[config.mk]
export PLATFORM = asap7
export DESIGN_NAME = dmem_access_master
export DESIGN_NICKNAME = d
export VERILOG_FILES = /design/src/rtl/dmem_access_master.sv
export SDC_FILE = /design/constraint.sdc
export NUM_CORES = 1
export LEC_CHECK = 0
export BUFFER_PORTS_ARGS = -buffer_cell BUFx3_ASAP7_75t_R
export CORE_MARGIN = 2.5
export CORE_UTILIZATION = 50
export CORNER = WC
export DETAILED_ROUTE_END_ITERATION = 10
export PLACE_DENSITY = 0.82
export SLEW_MARGIN = 40
export SYNTH_ARGS = -nofsm -noshare
export SYNTH_HDL_FRONTEND = slang
export SYNTH_SLANG_ARGS = --single-unit
[constraint.sdc]
# times in ps, capacitances in fF
create_clock -name clk -period 507 [get_ports clk]
set_input_delay 0 -clock clk [delete_from_list [all_inputs] [get_ports clk]]
set_output_delay 0 -clock clk [all_outputs]
set_load 1 [all_outputs]
[src/rtl/dmem_access_master.sv]
// Load/store sequencer for a single-port, word-wide, big-endian data memory.
// Sub-word stores are performed as a read-modify-write of the containing word.
module dmem_access_master #(
   parameter int ADDR_W = 32,
   parameter int DATA_W = 32
) (
   input  logic              clk,
   input  logic              rst_n,
   input  logic              req_valid,
   output logic              req_ready,
   input  logic              req_write,
   input  logic [1:0]        req_size,
   input  logic              req_signed,
   input  logic [ADDR_W-1:0] req_addr,
   input  logic [DATA_W-1:0] req_wdata,
   output logic              resp_valid,
   output logic [DATA_W-1:0] resp_rdata,
   output logic              resp_err,
   output logic [ADDR_W-1:0] mem_addr,
   output logic [DATA_W-1:0] mem_wdata,
   output logic              mem_write,
   output logic              mem_read,
   input  logic [DATA_W-1:0] mem_rdata
);

   typedef enum logic [1:0] {IDLE = 2'b00, RD = 2'b01, WR = 2'b10, RESP = 2'b11} state_t;

   state_t      state_r;
   logic        write_r;
   logic        signed_r;
   logic [1:0]  size_r;
   logic [1:0]  lane_r;
   logic [31:0] wdata_r;
   logic        req_err_s;
   logic        accept_s;

   // Big-endian lane select: byte k sits in [31-8k -: 8], halfword by addr[1].
   function automatic logic [31:0] load_extract(input logic [31:0] word, input logic [1:0] size,
                                                input logic [1:0] lane, input logic sgn);
      logic [7:0]  b;
      logic [15:0] h;
      logic [31:0] r;
      case (lane)
         2'b00:   b = word[31:24];
         2'b01:   b = word[23:16];
         2'b10:   b = word[15:8];
         default: b = word[7:0];
      endcase
      h = lane[1] ? word[15:0] : word[31:16];
      case (size)
         2'b00:   r = {{24{sgn & b[7]}}, b};
         2'b01:   r = {{16{sgn & h[15]}}, h};
         default: r = word;
      endcase
      return r;
   endfunction

   function automatic logic [31:0] store_merge(input logic [31:0] word, input logic [1:0] size,
                                               input logic [1:0] lane, input logic [31:0] wdata);
      logic [31:0] r;
      r = word;
      case (size)
         2'b00: begin
            case (lane)
               2'b00:   r[31:24] = wdata[7:0];
               2'b01:   r[23:16] = wdata[7:0];
               2'b10:   r[15:8]  = wdata[7:0];
               default: r[7:0]   = wdata[7:0];
            endcase
         end
         2'b01: begin
            if (lane[1]) r[15:0] = wdata[15:0];
            else         r[31:16] = wdata[15:0];
         end
         default: r = wdata;
      endcase
      return r;
   endfunction

   // Misaligned or illegal-size request detection.
   always_comb begin
      req_err_s = 1'b0;
      case (req_size)
         2'b00:   req_err_s = 1'b0;
         2'b01:   req_err_s = req_addr[0];
         2'b10:   req_err_s = (req_addr[1:0] != 2'b00);
         default: req_err_s = 1'b1;
      endcase
   end

   assign req_ready = rst_n & (state_r == IDLE);
   assign accept_s  = req_valid & req_ready;

   // Sequencer: request capture, memory cycles and one-cycle response pulse.
   always_ff @(posedge clk or negedge rst_n) begin
      if (!rst_n) begin
         state_r    <= IDLE;
         write_r    <= 1'b0;
         signed_r   <= 1'b0;
         size_r     <= 2'b00;
         lane_r     <= 2'b00;
         wdata_r    <= 32'h0000_0000;
         resp_valid <= 1'b0;
         resp_rdata <= 32'h0000_0000;
         resp_err   <= 1'b0;
         mem_addr   <= '0;
         mem_wdata  <= 32'h0000_0000;
         mem_write  <= 1'b0;
         mem_read   <= 1'b0;
      end else begin
         case (state_r)
            IDLE: begin
               if (accept_s) begin
                  write_r  <= req_write;
                  signed_r <= req_signed;
                  size_r   <= req_size;
                  lane_r   <= req_addr[1:0];
                  wdata_r  <= req_wdata;
                  if (req_err_s) begin
                     state_r    <= RESP;
                     resp_valid <= 1'b1;
                     resp_err   <= 1'b1;
                     resp_rdata <= 32'h0000_0000;
                  end else begin
                     mem_addr <= {req_addr[ADDR_W-1:2], 2'b00};
                     if (req_write && (req_size == 2'b10)) begin
                        state_r   <= WR;
                        mem_write <= 1'b1;
                        mem_wdata <= req_wdata;
                     end else begin
                        state_r  <= RD;
                        mem_read <= 1'b1;
                     end
                  end
               end
            end
            RD: begin
               mem_read <= 1'b0;
               if (write_r) begin
                  state_r   <= WR;
                  mem_write <= 1'b1;
                  mem_wdata <= store_merge(mem_rdata, size_r, lane_r, wdata_r);
               end else begin
                  state_r    <= RESP;
                  resp_valid <= 1'b1;
                  resp_rdata <= load_extract(mem_rdata, size_r, lane_r, signed_r);
               end
            end
            WR: begin
               mem_write  <= 1'b0;
               mem_wdata  <= 32'h0000_0000;
               state_r    <= RESP;
               resp_valid <= 1'b1;
               resp_rdata <= 32'h0000_0000;
            end
            RESP: begin
               resp_valid <= 1'b0;
               resp_rdata <= 32'h0000_0000;
               resp_err   <= 1'b0;
               state_r    <= IDLE;
            end
            default: begin
               state_r   <= IDLE;
               mem_read  <= 1'b0;
               mem_write <= 1'b0;
               mem_wdata <= 32'h0000_0000;
            end
         endcase
      end
   end

endmodule
==> impl_results.md <==
* Outcome: completed
* Dominant synthesized flop cell: DFFASRHQNx1
* Num CTS Buffers at 17
* CTS Root Cell: BUFx4
* Share of layout cells above drive strength 1 at 49.55%
* Post-DP Area at 146.6 um2
* Rel. slew slack at 42.18%
* Reg-to-reg critical path startpoint: state_r[1]
* Slew @ Worst Pin at 185.0 ps
* DIE AREA at about 430 um2
* Startpoint Class: flip-flop
* Total global routing overflow at 0
* DR vias at 12,390
* CTS tree: built
* Setup tns final at 0 ps
* Worst R2R Setup Slack at 7 ps
* Vias in the first global route at 10,020
* Design area at roughly 190 um2
* Most common cell after layout, fill and taps aside: BUFx2
* Row cnt at 57
* Die Y at 20.67 um
* Number of I/O pins at 204
* Final-report setup violation count at 0
* WL per Instance at 2.450 um
* R2R Path End: mem_wdata[24]
* P per Cell Area at 10,430 nW/um2
* Post-layout minimum cycle time at 500.0 ps
* Crit path required time at 604 ps
* Arr. time, crit path at 597 ps
* # H-tree levels at 4
* Sequential-to-total area share from yosys stat at 42.63%
* Synth Warn # at 1
* Hold path depth at 6
* Sink Count at ~140
* Commonest non-fill, non-tap cells in the layout: BUFx2 (460), BUFx3 (215), AO21x1 (153)
* Hold_ws at 4.082 ps
* Vias/cell at a little under 7
* CP Max Fanout at 22
* Routed wl M4 at 649 um
* Post-route DRC violation count at 0
* FMAX at 2.000 GHz
* Final core utilization at 77.72%
* Mapped Cells at about 890
* Max-cap violations at 0
* CP Capture Type: flip-flop
* Largest net degree at the start of global routing at 66
* Leakage at 1975 nW
* Asr flop ratio synth at 100.0%
* Final period utilization at 98.61%
* Total Routing Usage GR at 10.19%
* GPL Wtd Cong at around 0.59
* VDD IR max at between 4000 and 5000 uV
* Routed Antenna Nets at 0
* Skew final at 7.909 ps
* Pre-Repair DR Iteration Count at 5
* IO Port Bufs at 201
* Mean area per synthesized cell at 0.1386 um2
* Layout area overhead at 52.13%
* Reg2reg path depth at 7
* HPWL Detailed at 2.592 mm
* Post-route setup slack at around 7.0 ps
* Max-slew violation count at 0
* Initial Util at 51.09%
* Clock Latency Late Sink at 128 ps
* Ant diodes at 0
* Reg clk slew, reported paths at 28 ps
* Wl on M2 at 1.202 mm
* DR WL M3 at 2.284 mm
* Kind of critical path: flip-flop to flip-flop
* First-pass GRT wire length at about 5.6 mm
* FF+latch count, synth at 138
* Post-layout net count at 1,759
* Synthesized cell area at between 100 and 150 um2
* Final hold violation count at 0
* Yosys cell types at 34
* Min-delay worst type: input pin to flip-flop
* Drt total wl at about 4.4 mm
* Hold Path Origin: req_addr[3]
* WHS Endpoint: mem_addr[3]
* Die W at 20.67 um
* Worst slack, placed at 39.43 ps
* DR iter-0 viols at 431
* CTS Buffer Depth at 2
* CORE AREA at 240.2 um2
## per-layer routing
layer  part of all wire, %  global-route usage, %  vias up
M1                       -                      -     4392
M2                      28                  20.71     6538
M3                      52                  21.13     1281
M4                      15                  4.386      172
M5                     5.3                  3.473        4
M6                       0                      0        0
M7                       0                      0        -
## report_power, final
part           switching (mW)  internal [mW]  total [mW]
clock                   0.128          0.127       0.255
combinational           0.569          0.586        1.16
sequential              0.116          0.418       0.535
total                   0.812           1.13        1.95
## logic make-up after synthesis
kind of cell    synth area share (%)
compound gates                 33.08
buf+inv                        10.35
flops                          42.63
other cells                  0.07129
simple gates                   13.87
## how the worst max path moves through the flow
stage,startpoint,to,slack [ps],depth (start not counted)
final,state_r[1],mem_wdata[24],7,7
after floorplan,state_r[0],mem_wdata[10],112,7
after detailed placement,state_r[1],state_r[1],39,5
after global routing,lane_r[1],resp_rdata[27],-3,8
after global placement,state_r[1],state_r[1],41,5
after CTS,size_r[0],mem_wdata[7],19,8
## state kept, by name, indices dropped and copies added (netlist names)
signal / cells
signed_r: 1
resp_err: 1
write_r: 1
mem_read: 1
wdata_r: 32
resp_valid: 1
mem_write: 1
mem_wdata: 32
resp_rdata: 32
lane_r: 2
mem_addr: 30
size_r: 2
state_r: 2
## timing repair
| action | 4_1_cts | 5_1_grt |
|---|---|---|
| hold buffers | 267 | 178 |
| setup buffers | 0 | 2 |
| hold endpoints to repair | 231 | 123 |
| endpoints found under the setup margin | 0 | 3 |
| resized for setup | 0 | 1 |
## synthesized netlist by cell type (7+ instances only)
cell type / number / share of area (%)
AOI21x1: 34 / 3.2
OA211x2: 8 / 0.76
AO21x1: 153 / 11
AND2x2: 11 / 0.78
NAND2x1: 39 / 2.8
AO221x1: 8 / 0.95
AOI22x1: 58 / 6.9
DFFASRHQNx1: 138 / 43
OAI22x1: 24 / 2.9
OR2x2: 41 / 2.9
BUFx2: 51 / 3.0
NOR2x1: 68 / 4.8
BUFx6f: 7 / 0.83
AO31x2: 16 / 3.0
OAI21x1: 18 / 1.7
OR3x1: 26 / 1.9
BUFx3: 13 / 0.93
OA222x2: 7 / 1.0
INVx1: 127 / 4.5
OA21x2: 13 / 1.1
## cell type report
class                   count  area (um2)
clock buffers              17       3.368
clock inverters            15       3.208
fillers                   899       53.51
inverters                 131       5.817
multi-input cells         538       57.63
flip-flops and latches    138       52.31
well taps                 114       3.324
tie cells                 140       6.124
repair buffers            690       54.88
## worst max-delay path: stages, from the launching register on
cell,delay [ps]
DFFASRHQNx1,140
INVx3,43
OR3x1,32
AO32x2,48
BUFx3,81
AOI21x1,42
AOI22x1,28
BUFx2,37
## stage by stage
step	std cells	power [mW]
2_1_floorplan	1023	1.263
3_3_place_gp	1296	1.456
3_5_place_dp	1300	1.471
4_1_cts	1599	1.841
5_1_grt	1783	2.005
6_report	1783	1.946
No activity file was read; power rests on OpenSTA's default activity.
